Note: the PDK is modified. The flow below ran on IHP SG13G2 with a modified .lib file, in which the cells' delays, pin capacitances and power were randomly rescaled. The results are therefore not those of the original IHP SG13G2. The other PDK files (.lef, .gds, wire RC) are unchanged.

$ cat src/rtl/alu_issue.sv
// Purpose: MIPS issue stage; decodes opcode/funct to ALU ctl and registers ctl/a/b behind a 2-entry skid buffer.
// Latency: 1 cycle from input accept to ctl/a/b; outputs come straight from flops.
// Backpressure: in_ready = !skid_full & !flush; ctl/a/b hold while out_valid & !out_ready. Optional: ALU_ISSUE_ILLEGAL_EN adds 'illegal'.
module alu_issue #(
    parameter int          DATA_W   = 32,
    parameter logic [3:0]  IDLE_CTL = 4'b0000
) (
    input  logic              clk,
    input  logic              rst_n,
    input  logic              flush,
    input  logic              in_valid,
    output logic              in_ready,
    input  logic [5:0]        opcode,
    input  logic [5:0]        funct,
    input  logic [DATA_W-1:0] rs_val,
    input  logic [DATA_W-1:0] rt_val,
    input  logic [15:0]       imm16,
    output logic              out_valid,
    input  logic              out_ready,
    output logic [3:0]        ctl,
    output logic [DATA_W-1:0] a,
    output logic [DATA_W-1:0] b
`ifdef ALU_ISSUE_ILLEGAL_EN
    ,
    output logic              illegal
`endif
);

    typedef struct packed {
        logic [3:0]        ctl;
        logic [DATA_W-1:0] a;
        logic [DATA_W-1:0] b;
`ifdef ALU_ISSUE_ILLEGAL_EN
        logic              ill;
`endif
    } entry_t;

    entry_t            main_dat;
    entry_t            skid_dat;
    entry_t            dec_dat;
    logic              main_vld;
    logic              skid_vld;
    logic              live;
    logic              known;
    logic              in_fire;
    logic              out_fire;
    logic [DATA_W-1:0] imm_sext;
    logic [DATA_W-1:0] imm_zext;

    assign imm_sext = {{(DATA_W-16){imm16[15]}}, imm16};
    assign imm_zext = {{(DATA_W-16){1'b0}}, imm16};

    // in_ready stays low until the first clock edge after reset release.
    assign in_ready  = live & ~skid_vld & ~flush;
    assign in_fire   = in_valid & in_ready;
    assign out_fire  = main_vld & out_ready;

    assign out_valid = main_vld;
    assign ctl       = main_dat.ctl;
    assign a         = main_dat.a;
    assign b         = main_dat.b;
`ifdef ALU_ISSUE_ILLEGAL_EN
    assign illegal   = main_dat.ill;
`endif

    // Decode opcode/funct into ALU control and select operand B.
    always_comb begin
        dec_dat     = '0;
        dec_dat.a   = rs_val;
        dec_dat.b   = rt_val;
        dec_dat.ctl = 4'b1111;
        known       = 1'b1;
        if (opcode == 6'b000000) begin
            case (funct)
                6'b100000, 6'b100001: dec_dat.ctl = 4'b0010;
                6'b100010, 6'b100011: dec_dat.ctl = 4'b0110;
                6'b100100:            dec_dat.ctl = 4'b0000;
                6'b100101:            dec_dat.ctl = 4'b0001;
                6'b100110:            dec_dat.ctl = 4'b1101;
                6'b100111:            dec_dat.ctl = 4'b1100;
                6'b101010:            dec_dat.ctl = 4'b0111;
                default:              known       = 1'b0;
            endcase
        end else begin
            case (opcode)
                6'b001000, 6'b001001, 6'b100011, 6'b101011: begin
                    dec_dat.ctl = 4'b0010;
                    dec_dat.b   = imm_sext;
                end
                6'b001010: begin
                    dec_dat.ctl = 4'b0111;
                    dec_dat.b   = imm_sext;
                end
                6'b001100: begin
                    dec_dat.ctl = 4'b0000;
                    dec_dat.b   = imm_zext;
                end
                6'b001101: begin
                    dec_dat.ctl = 4'b0001;
                    dec_dat.b   = imm_zext;
                end
                6'b001110: begin
                    dec_dat.ctl = 4'b1101;
                    dec_dat.b   = imm_zext;
                end
                // Branches subtract rs-rt so the ALU zero flag resolves them.
                6'b000100, 6'b000101: dec_dat.ctl = 4'b0110;
                default:              known       = 1'b0;
            endcase
        end
        // Undecodable instructions issue as ctl=1111 with rs/rt operands.
        if (!known) begin
            dec_dat.ctl = 4'b1111;
            dec_dat.b   = rt_val;
        end
`ifdef ALU_ISSUE_ILLEGAL_EN
        dec_dat.ill = ~known;
`endif
    end

    // Marks the first edge after reset release so in_ready can rise.
    always_ff @(posedge clk or negedge rst_n) begin
        if (!rst_n) begin
            live <= 1'b0;
        end else begin
            live <= 1'b1;
        end
    end

    // Main/skid registers: FIFO order, flush wins, idle ctl whenever main is empty.
    always_ff @(posedge clk or negedge rst_n) begin
        if (!rst_n) begin
            main_vld     <= 1'b0;
            skid_vld     <= 1'b0;
            main_dat     <= '0;
            main_dat.ctl <= IDLE_CTL;
            skid_dat     <= '0;
        end else if (flush) begin
            main_vld     <= 1'b0;
            skid_vld     <= 1'b0;
            main_dat     <= '0;
            main_dat.ctl <= IDLE_CTL;
        end else if (!main_vld) begin
            if (in_fire) begin
                main_vld <= 1'b1;
                main_dat <= dec_dat;
            end
        end else if (out_fire) begin
            if (skid_vld) begin
                main_dat <= skid_dat;
                skid_vld <= 1'b0;
            end else if (in_fire) begin
                main_dat <= dec_dat;
            end else begin
                main_vld     <= 1'b0;
                main_dat     <= '0;
                main_dat.ctl <= IDLE_CTL;
            end
        end else if (in_fire) begin
            skid_vld <= 1'b1;
            skid_dat <= dec_dat;
        end
    end

endmodule

$ cat config.mk
export PLATFORM = ihp-sg13g2
export DESIGN_NAME = alu_issue
export DESIGN_NICKNAME = d
export VERILOG_FILES = /design/src/rtl/alu_issue.sv
export SDC_FILE = /design/constraint.sdc
export NUM_CORES = 1
export LEC_CHECK = 0
export BUFFER_PORTS_ARGS = -buffer_cell sg13g2_buf_2
export CAP_MARGIN = 20
export CORE_MARGIN = 22
export CORE_UTILIZATION = 45
export DETAILED_ROUTE_END_ITERATION = 6
export LIB_FILES = /design/modified/sg13g2_stdcell_typ_1p20V_25C.lib
export PLACE_DENSITY = 0.77
export SYNTH_ARGS = -nofsm -noshare
export SYNTH_HDL_FRONTEND = slang
export SYNTH_SLANG_ARGS = --single-unit
export TNS_END_PERCENT = 1
$ cat constraint.sdc
create_clock -name clk -period 2.3 [get_ports clk]
set_clock_uncertainty 0.15 [all_clocks]
set_input_delay 0.23 -clock clk [delete_from_list [all_inputs] [get_ports clk]]
set_output_delay 0.23 -clock clk [all_outputs]
set_load 0.05 [all_outputs]
$ cat ihp-sg13g2_excerpts/config.mk
# From ihp-sg13g2/config.mk (excerpt)
# A value set with ?= is a default, which the design's own settings replace.
export DONT_USE_CELLS += \
sg13g2_lgcp_1 \
sg13g2_sighold \
sg13g2_slgcp_1 \
sg13g2_dfrbp_2
export MIN_ROUTING_LAYER    ?= Metal2
export MAX_ROUTING_LAYER    ?= Metal5
$ cat ihp-sg13g2_excerpts/tech.lef
# From ihp-sg13g2/lef/sg13g2_tech.lef (excerpt)
LAYER Metal2
  TYPE ROUTING ;
  DIRECTION VERTICAL ;
  PITCH 0.48 ;
  WIDTH 0.20 ;
END Metal2
LAYER Metal3
  TYPE ROUTING ;
  DIRECTION HORIZONTAL ;
  PITCH 0.42 ;
  WIDTH 0.20 ;
END Metal3
LAYER Metal4
  TYPE ROUTING ;
  DIRECTION VERTICAL ;
  PITCH 0.48 ;
  WIDTH 0.20 ;
END Metal4
LAYER Metal5
  TYPE ROUTING ;
  DIRECTION HORIZONTAL ;
  PITCH 0.42 ;
  WIDTH 0.20 ;
END Metal5
# From ihp-sg13g2/lef/sg13g2_stdcell.lef (excerpt)
SITE CoreSite
  CLASS CORE ;
  SIZE 0.48 BY 3.78 ;
END CoreSite
$ cat ihp-sg13g2_excerpts/setRC.tcl
# From ihp-sg13g2/setRC.tcl (excerpt)
# Resistance in kohm and capacitance in pF, per um of wire. Final timing uses extracted values instead.
set_layer_rc -layer Metal2 -resistance 2.53519E-03 -capacitance 1.69121E-04
set_layer_rc -layer Metal3 -resistance 1.54329E-03 -capacitance 1.82832E-04
set_layer_rc -layer Metal4 -resistance 6.31424E-04 -capacitance 1.66454E-04
set_layer_rc -layer Metal5 -resistance 6.84051E-04 -capacitance 8.57431E-05
set_wire_rc -signal -resistance 2.07259E-03 -capacitance 1.73072E-04
set_wire_rc -clock -resistance 2.48603E-03 -capacitance 1.44812E-04
$ cat ihp-sg13g2_excerpts/modified/cells.lib
/* Modified .lib (not the original IHP SG13G2 values) */
/* Excerpt of the modified library that the flow read. Cells: for some kinds of gate, the type with
   the most total area after synthesis. Some cells of the worst setup path after layout are
   included. Some of that path's arcs have their delay table, with only the index points near the
   path's slews and loads. Of an arc's conditions, only those that set its delay on the path are
   kept. Further tables are examples, with their first few index points only. Other cells,
   attributes and tables are omitted. */
/* /design/modified/sg13g2_stdcell_typ_1p20V_25C.lib (modified) */
library (sg13g2_stdcell_typ_1p20V_25C) {
  delay_model : table_lookup;
  capacitive_load_unit (1,pf);
  leakage_power_unit : "1pW";
  time_unit : "1ns";
  voltage_unit : "1V";
  nom_voltage : 1.2;
  power_lut_template (POWER_7x7ds1) {
    variable_1 : input_transition_time;
    variable_2 : total_output_net_capacitance;
  }
  lu_table_template (TIMING_DELAY_7x7ds1) {
    variable_1 : input_net_transition;
    variable_2 : total_output_net_capacitance;
  }
  power_lut_template (passive_POWER_7x1ds1) {
    variable_1 : input_transition_time;
  }
  cell (sg13g2_a21o_1) {
    area : 12.7008;
    cell_leakage_power : 74.3991;
    pin (X) {
      direction : "output";
      function : "((A1*A2)+B1)";
      max_capacitance : 0.3;
      timing () {
        related_pin : "A1";
        timing_sense : positive_unate;
        timing_type : combinational;
        when : "!B1";
        cell_rise (TIMING_DELAY_7x7ds1) {
          index_1 ("0.0186, 0.0966, 0.174");
          index_2 ("0.001, 0.0234");
          values ( \
            "0.0888456, 0.166606", \
            "0.128307, 0.206205", \
            "0.156274, 0.235407" \
          );
        }
      }
      timing () {
        related_pin : "B1";
        timing_sense : positive_unate;
        timing_type : combinational;
        when : "(A1 * !A2)";
        cell_rise (TIMING_DELAY_7x7ds1) {
          index_1 ("0.0186, 0.0966");
          index_2 ("0.0234, 0.039");
          values ( \
            "0.1311, 0.178699", \
            "0.170277, 0.218024" \
          );
        }
      }
    }
    pin (A1) {
      direction : "input";
      capacitance : 0.00255453;
    }
    pin (A2) {
      direction : "input";
      capacitance : 0.0026389;
    }
    pin (B1) {
      direction : "input";
      capacitance : 0.00247373;
    }
  }
  cell (sg13g2_and2_1) {
    area : 9.072;
    cell_leakage_power : 79.8138;
    pin (X) {
      direction : "output";
      function : "(A*B)";
      max_capacitance : 0.3;
      timing () {
        related_pin : "A";
        timing_sense : positive_unate;
        timing_type : combinational;
        cell_rise (TIMING_DELAY_7x7ds1) {
          index_1 ("0.0186, 0.0966");
          index_2 ("0.001, 0.0234");
          values ( \
            "0.053038, 0.108066", \
            "0.0787898, 0.134596" \
          );
        }
      }
    }
    pin (A) {
      direction : "input";
      capacitance : 0.00251713;
    }
    pin (B) {
      direction : "input";
      capacitance : 0.00251076;
    }
  }
  cell (sg13g2_buf_1) {
    area : 7.2576;
    cell_leakage_power : 97.079;
    pin (X) {
      direction : "output";
      function : "A";
      max_capacitance : 0.3;
      timing () {
        related_pin : "A";
        timing_sense : positive_unate;
        timing_type : combinational;
        cell_rise (TIMING_DELAY_7x7ds1) {
          index_1 ("0.174, 0.3294");
          index_2 ("0.039, 0.0648, 0.108");
          values ( \
            "0.169331, 0.22616, 0.321097", \
            "0.194487, 0.25106, 0.345885" \
          );
        }
      }
    }
    pin (A) {
      direction : "input";
      capacitance : 0.00219549;
    }
  }
  cell (sg13g2_dfrbpq_1) {
    area : 48.9888;
    cell_leakage_power : 428.833;
    pin (Q) {
      direction : "output";
      function : "IQ";
      max_capacitance : 0.3;
      timing () {
        related_pin : "CLK";
        timing_sense : non_unate;
        timing_type : rising_edge;
        cell_rise (TIMING_DELAY_7x7ds1) {
          index_1 ("0.0186, 0.0966");
          index_2 ("0.0234, 0.039, 0.0648");
          values ( \
            "0.254789, 0.304603, 0.387253", \
            "0.298657, 0.348604, 0.430843" \
          );
        }
      }
    }
    pin (CLK) {
      direction : "input";
      capacitance : 0.00276968;
      internal_power () {
        rise_power (passive_POWER_7x1ds1) {
          index_1 ("0.0186, 0.0966");
          values ( \
            "0.0140294, 0.0135388" \
          );
        }
      }
    }
    pin (D) {
      direction : "input";
      capacitance : 0.00141962;
    }
    pin (RESET_B) {
      direction : "input";
      capacitance : 0.00508666;
    }
    ff (IQ,IQN) {
      clear : "RESET_B'";
      clocked_on : "CLK";
      next_state : "D";
    }
  }
  cell (sg13g2_inv_1) {
    area : 5.4432;
    cell_leakage_power : 51.0326;
    pin (Y) {
      direction : "output";
      function : "!(A)";
      max_capacitance : 0.3;
      timing () {
        related_pin : "A";
        timing_sense : negative_unate;
        timing_type : combinational;
        cell_rise (TIMING_DELAY_7x7ds1) {
          index_1 ("0.0186, 0.0966");
          index_2 ("0.001, 0.0234");
          values ( \
            "0.0180969, 0.0747093", \
            "0.0350534, 0.112094" \
          );
        }
      }
    }
    pin (A) {
      direction : "input";
      capacitance : 0.00289612;
    }
  }
  cell (sg13g2_mux2_1) {
    area : 18.144;
    cell_leakage_power : 234.022;
    pin (X) {
      direction : "output";
      function : "(!S*A0)+(S*A1)";
      max_capacitance : 0.3;
      timing () {
        related_pin : "A0";
        timing_sense : positive_unate;
        timing_type : combinational;
        cell_rise (TIMING_DELAY_7x7ds1) {
          index_1 ("0.0186, 0.0966, 0.174");
          index_2 ("0.001, 0.0234");
          values ( \
            "0.0863164, 0.163473", \
            "0.125117, 0.202637", \
            "0.151521, 0.230016" \
          );
        }
      }
      internal_power () {
        related_pin : "S";
        rise_power (POWER_7x7ds1) {
          index_1 ("0.0186, 0.0966");
          index_2 ("0.001, 0.0234, 0.039");
          values ( \
            "0.0125259, 0.0130512, 0.0130891", \
            "0.0123999, 0.0128985, 0.0129791" \
          );
        }
      }
    }
    pin (A0) {
      direction : "input";
      capacitance : 0.00194638;
    }
    pin (A1) {
      direction : "input";
      capacitance : 0.00201923;
    }
    pin (S) {
      direction : "input";
      capacitance : 0.00353522;
    }
  }
  cell (sg13g2_nand2_1) {
    area : 7.2576;
    cell_leakage_power : 65.8089;
    pin (Y) {
      direction : "output";
      function : "!(A*B)";
      max_capacitance : 0.3;
    }
    pin (A) {
      direction : "input";
      capacitance : 0.00236646;
    }
    pin (B) {
      direction : "input";
      capacitance : 0.00244206;
    }
  }
  cell (sg13g2_nand2b_2) {
    area : 14.5152;
    pin (Y) {
      direction : "output";
      function : "!(!A_N*B)";
      max_capacitance : 0.6;
      timing () {
        related_pin : "B";
        timing_sense : negative_unate;
        timing_type : combinational;
        cell_fall (TIMING_DELAY_7x7ds1) {
          index_1 ("0.0966, 0.174, 0.3294");
          index_2 ("0.001, 0.0468");
          values ( \
            "0.0631129, 0.221489", \
            "0.0783164, 0.268132", \
            "0.0989498, 0.341513" \
          );
        }
      }
    }
    pin (A_N) {
      direction : "input";
      capacitance : 0.00180374;
    }
    pin (B) {
      direction : "input";
      capacitance : 0.00460484;
    }
  }
  cell (sg13g2_nor2_1) {
    area : 7.2576;
    cell_leakage_power : 64.6803;
    pin (Y) {
      direction : "output";
      function : "!(A+B)";
      max_capacitance : 0.3;
    }
    pin (A) {
      direction : "input";
      capacitance : 0.00249336;
    }
    pin (B) {
      direction : "input";
      capacitance : 0.00239363;
    }
  }
  cell (sg13g2_nor2b_1) {
    area : 9.072;
    pin (Y) {
      direction : "output";
      function : "!(A+!B_N)";
      max_capacitance : 0.3;
      timing () {
        related_pin : "A";
        timing_sense : negative_unate;
        timing_type : combinational;
        cell_rise (TIMING_DELAY_7x7ds1) {
          index_1 ("0.174, 0.3294, 0.6408");
          index_2 ("0.0234, 0.039, 0.0648, 0.108");
          values ( \
            "0.17997, 0.249667, 0.362523, 0.551589", \
            "0.224192, 0.300986, 0.417689, 0.607232", \
            "0.290991, 0.38575, 0.51891, 0.718562" \
          );
        }
      }
    }
    pin (A) {
      direction : "input";
      capacitance : 0.00239725;
    }
    pin (B_N) {
      direction : "input";
      capacitance : 0.00185806;
    }
  }
  cell (sg13g2_o21ai_1) {
    area : 9.072;
    cell_leakage_power : 108.91;
    pin (Y) {
      direction : "output";
      function : "!((A1+A2)*B1)";
      max_capacitance : 0.3;
      timing () {
        related_pin : "A1";
        timing_sense : negative_unate;
        timing_type : combinational;
        cell_rise (TIMING_DELAY_7x7ds1) {
          index_1 ("0.0186, 0.0966, 0.174");
          index_2 ("0.001, 0.0234");
          values ( \
            "0.0802098, 0.268352", \
            "0.114418, 0.307238", \
            "0.136661, 0.340518" \
          );
        }
      }
      internal_power () {
        related_pin : "B1";
        rise_power (POWER_7x7ds1) {
          index_1 ("0.0186, 0.0966, 0.174");
          index_2 ("0.001, 0.0234, 0.039");
          values ( \
            "0.00162257, 0.00211461, 0.00210731", \
            "0.00147563, 0.00188848, 0.00192582", \
            "0.00161769, 0.00174989, 0.00188053" \
          );
        }
      }
    }
    pin (A1) {
      direction : "input";
      capacitance : 0.00360756;
    }
    pin (A2) {
      direction : "input";
      capacitance : 0.00357444;
    }
    pin (B1) {
      direction : "input";
      capacitance : 0.0034343;
    }
  }
  cell (sg13g2_or2_1) {
    area : 9.072;
    cell_leakage_power : 59.7454;
    pin (X) {
      direction : "output";
      function : "(A+B)";
      max_capacitance : 0.3;
      timing () {
        related_pin : "A";
        timing_sense : positive_unate;
        timing_type : combinational;
        cell_rise (TIMING_DELAY_7x7ds1) {
          index_1 ("0.0186, 0.0966");
          index_2 ("0.001, 0.0234");
          values ( \
            "0.057494, 0.124788", \
            "0.095401, 0.163229" \
          );
        }
      }
    }
    pin (A) {
      direction : "input";
      capacitance : 0.00212313;
    }
    pin (B) {
      direction : "input";
      capacitance : 0.00197552;
    }
  }
  cell (sg13g2_tiehi) {
    area : 7.2576;
    cell_leakage_power : 31.3557;
    pin (L_HI) {
      direction : "output";
      function : "1";
    }
  }
  cell (sg13g2_xor2_1) {
    area : 14.5152;
    cell_leakage_power : 177.424;
    pin (X) {
      direction : "output";
      function : "(A^B)";
      max_capacitance : 0.3;
      timing () {
        related_pin : "A";
        timing_sense : non_unate;
        timing_type : combinational;
        cell_rise (TIMING_DELAY_7x7ds1) {
          index_1 ("0.0186, 0.0966");
          index_2 ("0.001, 0.0234, 0.039");
          values ( \
            "0.0411083, 0.133467, 0.196723", \
            "0.0611377, 0.156637, 0.220099" \
          );
        }
      }
    }
    pin (A) {
      direction : "input";
      capacitance : 0.00459622;
    }
    pin (B) {
      direction : "input";
      capacitance : 0.00410849;
    }
  }
}
The following results are with the modified .lib, not the original.
=== The excerpt's cells in the synthesized netlist ===
{| class="wikitable"
|+ Cells by type
! library cell !! number !! total area (um^2)
|-
| dfrbpq_1 || 139 || 6809.4
|-
| mux2_1 || 66 || 1197.5
|-
| o21ai_1 || 85 || 771.1
|-
| a21o_1 || 39 || 495.3
|-
| nand2_1 || 57 || 413.7
|-
| buf_1 || 31 || 225.0
|-
| inv_1 || 24 || 130.6
|-
| nor2_1 || 9 || 65.3
|-
| and2_1 || 6 || 54.4
|-
| nor2b_1 || 5 || 45.4
|-
| or2_1 || 3 || 27.2
|-
| nand2b_2 || 1 || 14.5
|-
| xor2_1 || 1 || 14.5
|-
| tiehi || 1 || 7.3
|-
| other types (15) || 125 || 1290.4
|-
| all cells || 592 || 11561.7
|}

=== Worst setup path after layout, arc by arc ===
Loads are pin plus wire capacitance. Wire resistance can move a delay away from a plain table lookup.

* Path kind: reg-to-reg
* Launch clock arrival: 0.2740 ns

{| class="wikitable"
|+ Arc by arc
! library cell !! timing arc !! transitions !! input wire delay (ns) !! input transition (ns) !! load capacitance (pF) !! cell delay (ns) !! output arrival (ns)
|-
| dfrbpq_1 || CLK->Q || rise->rise || 0.0000 || 0.0197 || 0.0279 || 0.2696 || 0.5436
|-
| a21o_1 || A1->X || rise->rise || 0.0005 || 0.1369 || 0.0116 || 0.1800 || 0.7240
|-
| a21o_1 || B1->X || rise->rise || 0.0001 || 0.0675 || 0.0323 || 0.1828 || 0.9068
|-
| nand2b_2 || B->Y || rise->fall || 0.0002 || 0.1532 || 0.0347 || 0.2067 || 1.1137
|-
| nor2b_1 || A->Y || fall->rise || 0.0010 || 0.1779 || 0.0481 || 0.2895 || 1.4041
|-
| buf_1 || A->X || rise->rise || 0.0009 || 0.3093 || 0.0394 || 0.1916 || 1.5966
|-
| a21o_1 || A1->X || rise->rise || 0.0009 || 0.1317 || 0.0031 || 0.1484 || 1.7459
|}

* Data arrival time: 1.7460 ns
* Data required time: 2.2862 ns
* Setup slack: 0.5403 ns

The following results are with the modified .lib, not the original.
==> run metrics <==
Final Net Count 969; reg2reg path depth 6; Die H 204 um; clk buf depth 3; fin area 15200 um^2; Final Util 0.600; initial antenna violation count 0; Via Count 5306; Max rail drop VDD 6530 uV; Die W 204 um; router iterations before antenna repair 4; Worst Path Arrival 1.75 ns; CP endpoint kind register; # IOs 167; Slew headroom 0.877; P&R area growth vs syn 31.7%; Root Buffer buf_8; H-tree Lvls 5; DRC viols 0; failing checks max-fanout violations; most frequent CP cell a21o_1; hold path start rs_val[22]; cell chain of the critical path a21o_1 > a21o_1 > nand2b_2 > nor2b_1 > buf_1 > a21o_1; DR iter-0 viols 278; Total GRT Usage 0.0830; final hold vios 0; share of post-route cells with drive strength above 1 0.249; Worst EP required 2.29 ns; n_diodes 0; Final min period 1.76 ns; Clk Latency, worst-skew pair 0.28 ns; Seq cells post-synth 139; final worst slack 0.540 ns; Setup Crit Path Kind register to register; hold-fix buffers at CTS 20; Flop pwr share 0.482; Port Buffers 166; CTS clk-pin slew, worst paths 0.02 ns; hpwl dp 19500 um; max-fanout violation count 1; Core Region 25400 um^2; Metal4 routed WL 445 um; CTS buffer count 49; Startpoint Class register; Synth Cell Area 11600 um^2; endpoints failing setup 0; largest net degree at the start of global routing 17; routability congestion estimate 0.565; DR WL/cell 29.8 um; period utilization 0.765; Post-Synthesis Cells 592; slew at the pin closest to its max-slew limit 0.309 ns; number of library cell types mapped by synthesis 29; crit-path max cell delay 0.29 ns; Syn. warnings 1; grt total ovfl 0; number of placement rows 42; final antenna-violating net count 0; Register-to-Register Setup Slack 0.54 ns; worst reg2reg path startpoint out_valid; power per standard cell area 650 nW/um^2; HP Class input pin to register; status complete, but fails checks; total die area 41700 um^2; Sink Count 139; Metal2 WL 14300 um; static leakage 475 nW; WHS Path Cells 2; CTS tree built; terminus of the critical flop-to-flop path b[3]; net switching power 0.00145 W; placed cell areas 13300 um^2; Initial Utilization 0.456; Sw Share 0.146; number of global-route vias before repair 5697; slowest stage cell, crit path nor2b_1; Logic pwr share 0.095; via/cell ratio 6.02; crit-path max FO 8; WL final 26200 um; Metal3 WL 11500 um; Post-Place Worst Slack 0.516 ns; Avg Inst Size Synth 19.5 um^2; Hold EP skid_dat[54]; MaxCap Viol Count 0; Setup TNS 0 ns; f_max 0.568 GHz; RSZ-0062 raised after global routing false; first-pass GRT wire length 39400 um; clock share of power 0.423; P_int 0.00845 W; syn nets 689; max-slew violations 0; Seq/Total Area, Yosys 0.589; post-CTS sizing 0; Tapcells 0; Post-CTS Setup Bufs 0
==> registers in the layout, indices dropped and copies added (netlist names) <==
name / flops
b: 32
skid_vld: 1
skid_dat: 68
live: 1
out_valid: 1
a: 32
ctl: 4
==> synthesized netlist by cell type (all sizes together) <==
| library cell | instances | area share |
|---|---|---|
| a21o | 39 | 0.043 |
| a21oi | 55 | 0.044 |
| a221oi | 2 | 0.0025 |
| a22oi | 38 | 0.036 |
| and2 | 6 | 0.0047 |
| and3 | 1 | 0.0011 |
| buf | 48 | 0.038 |
| dfrbpq | 139 | 0.59 |
| inv | 24 | 0.011 |
| mux2 | 66 | 0.10 |
| nand2 | 57 | 0.036 |
| nand2b | 3 | 0.0028 |
| nand3 | 3 | 0.0024 |
| nand3b | 1 | 0.0011 |
| nand4 | 1 | 0.00094 |
| nor2 | 9 | 0.0056 |
| nor2b | 5 | 0.0039 |
| nor3 | 2 | 0.0016 |
| nor4 | 2 | 0.0019 |
| o21ai | 85 | 0.067 |
| or2 | 3 | 0.0024 |
| or3 | 1 | 0.0011 |
| tiehi | 1 | 0.00063 |
| xor2 | 1 | 0.0013 |
==> placed cells by master, fill, tap and decap left out, types with 35 or more instances in the layout <==
cell type,Yosys,layout
buf_2,10,168
dfrbpq_1,139,139
o21ai_1,85,85
buf_1,31,84
mux2_1,66,66
nand2_1,57,57
a21oi_1,54,54
a21o_1,39,39
a22oi_1,38,38
inv_1,24,35
==> worst max-delay path by stage <==
stage | from | depth (start not counted) | endpoint | slack [ns]
floorplan | out_valid | 9 | b[23] | 0.76
global placement | out_valid | 6 | b[7] | 0.56
detailed placement | out_valid | 6 | b[8] | 0.52
CTS | out_valid | 6 | b[3] | 0.50
global route | out_valid | 6 | b[8] | 0.39
finish | out_valid | 6 | b[3] | 0.54
==> metrics by stage <==
| step | hold slack, ns | total power, W | cells |
|---|---|---|---|
| 6_report | 0.0206 | 0.00990 | 881 |
| 5_1_grt | 0.000785 | 0.0101 | 881 |
| 4_1_cts | 0.000760 | 0.00992 | 876 |
| 3_5_place_dp | 0.180 | 0.00569 | 796 |
| 3_3_place_gp | 0.173 | 0.00568 | 796 |
| 2_1_floorplan | 0.135 | 0.00533 | 592 |
==> kinds of logic (layout without fill, tap and decap cells) <==
family	Yosys count	count (layout)	share of synthesized area
compound gates	219	219	0.191
flops	139	139	0.589
simple gates	94	94	0.0653
buf+inv	72	361	0.0490
mux	66	66	0.104
other cells	1	1	0.000628
xor+xnor	1	1	0.00126
==> per-layer routing <==
layer / GRT usage / vias to the layer above / share of wire
Metal1: - / 2774 / -
Metal2: 0.208 / 2457 / 0.54
Metal3: 0.132 / 75 / 0.44
Metal4: 0 / 0 / 0.017
Metal5: 0 / - / 0
==> worst max-delay path: cells and delay by family, from the launching register on <==
| kind | cells | cell delay, ns |
|---|---|---|
| flip-flops | 1 | 0.27 |
| AND/OR/NAND/NOR | 2 | 0.50 |
| AO/OA/AOI/OAI | 3 | 0.51 |
| buffers and inverters | 1 | 0.19 |
==> power by group through the flow <==
| stage | Sequential [W] | Combinational [W] | Clock [W] |
|---|---|---|---|
| global route | 0.00479 | 0.00101 | 0.00434 |
| floorplan | 0.00498 | 0.000346 | 0 |
| global placement | 0.00478 | 0.000894 | 0 |
| CTS | 0.00477 | 0.000944 | 0.00421 |
| detailed placement | 0.00479 | 0.000904 | 0 |
| finish | 0.00477 | 0.000945 | 0.00419 |
==> cell type report <==
class / instances / area, um^2
tie cells: 1 / 7.26
clock inverters: 11 / 59.9
flip-flops and latches: 139 / 6810
clock buffers: 49 / 1500
multi-input cells: 380 / 4180
fillers: 1271 / 10100
repair buffers: 277 / 2540
inverters: 24 / 131
(Power assumes the default switching activity.)
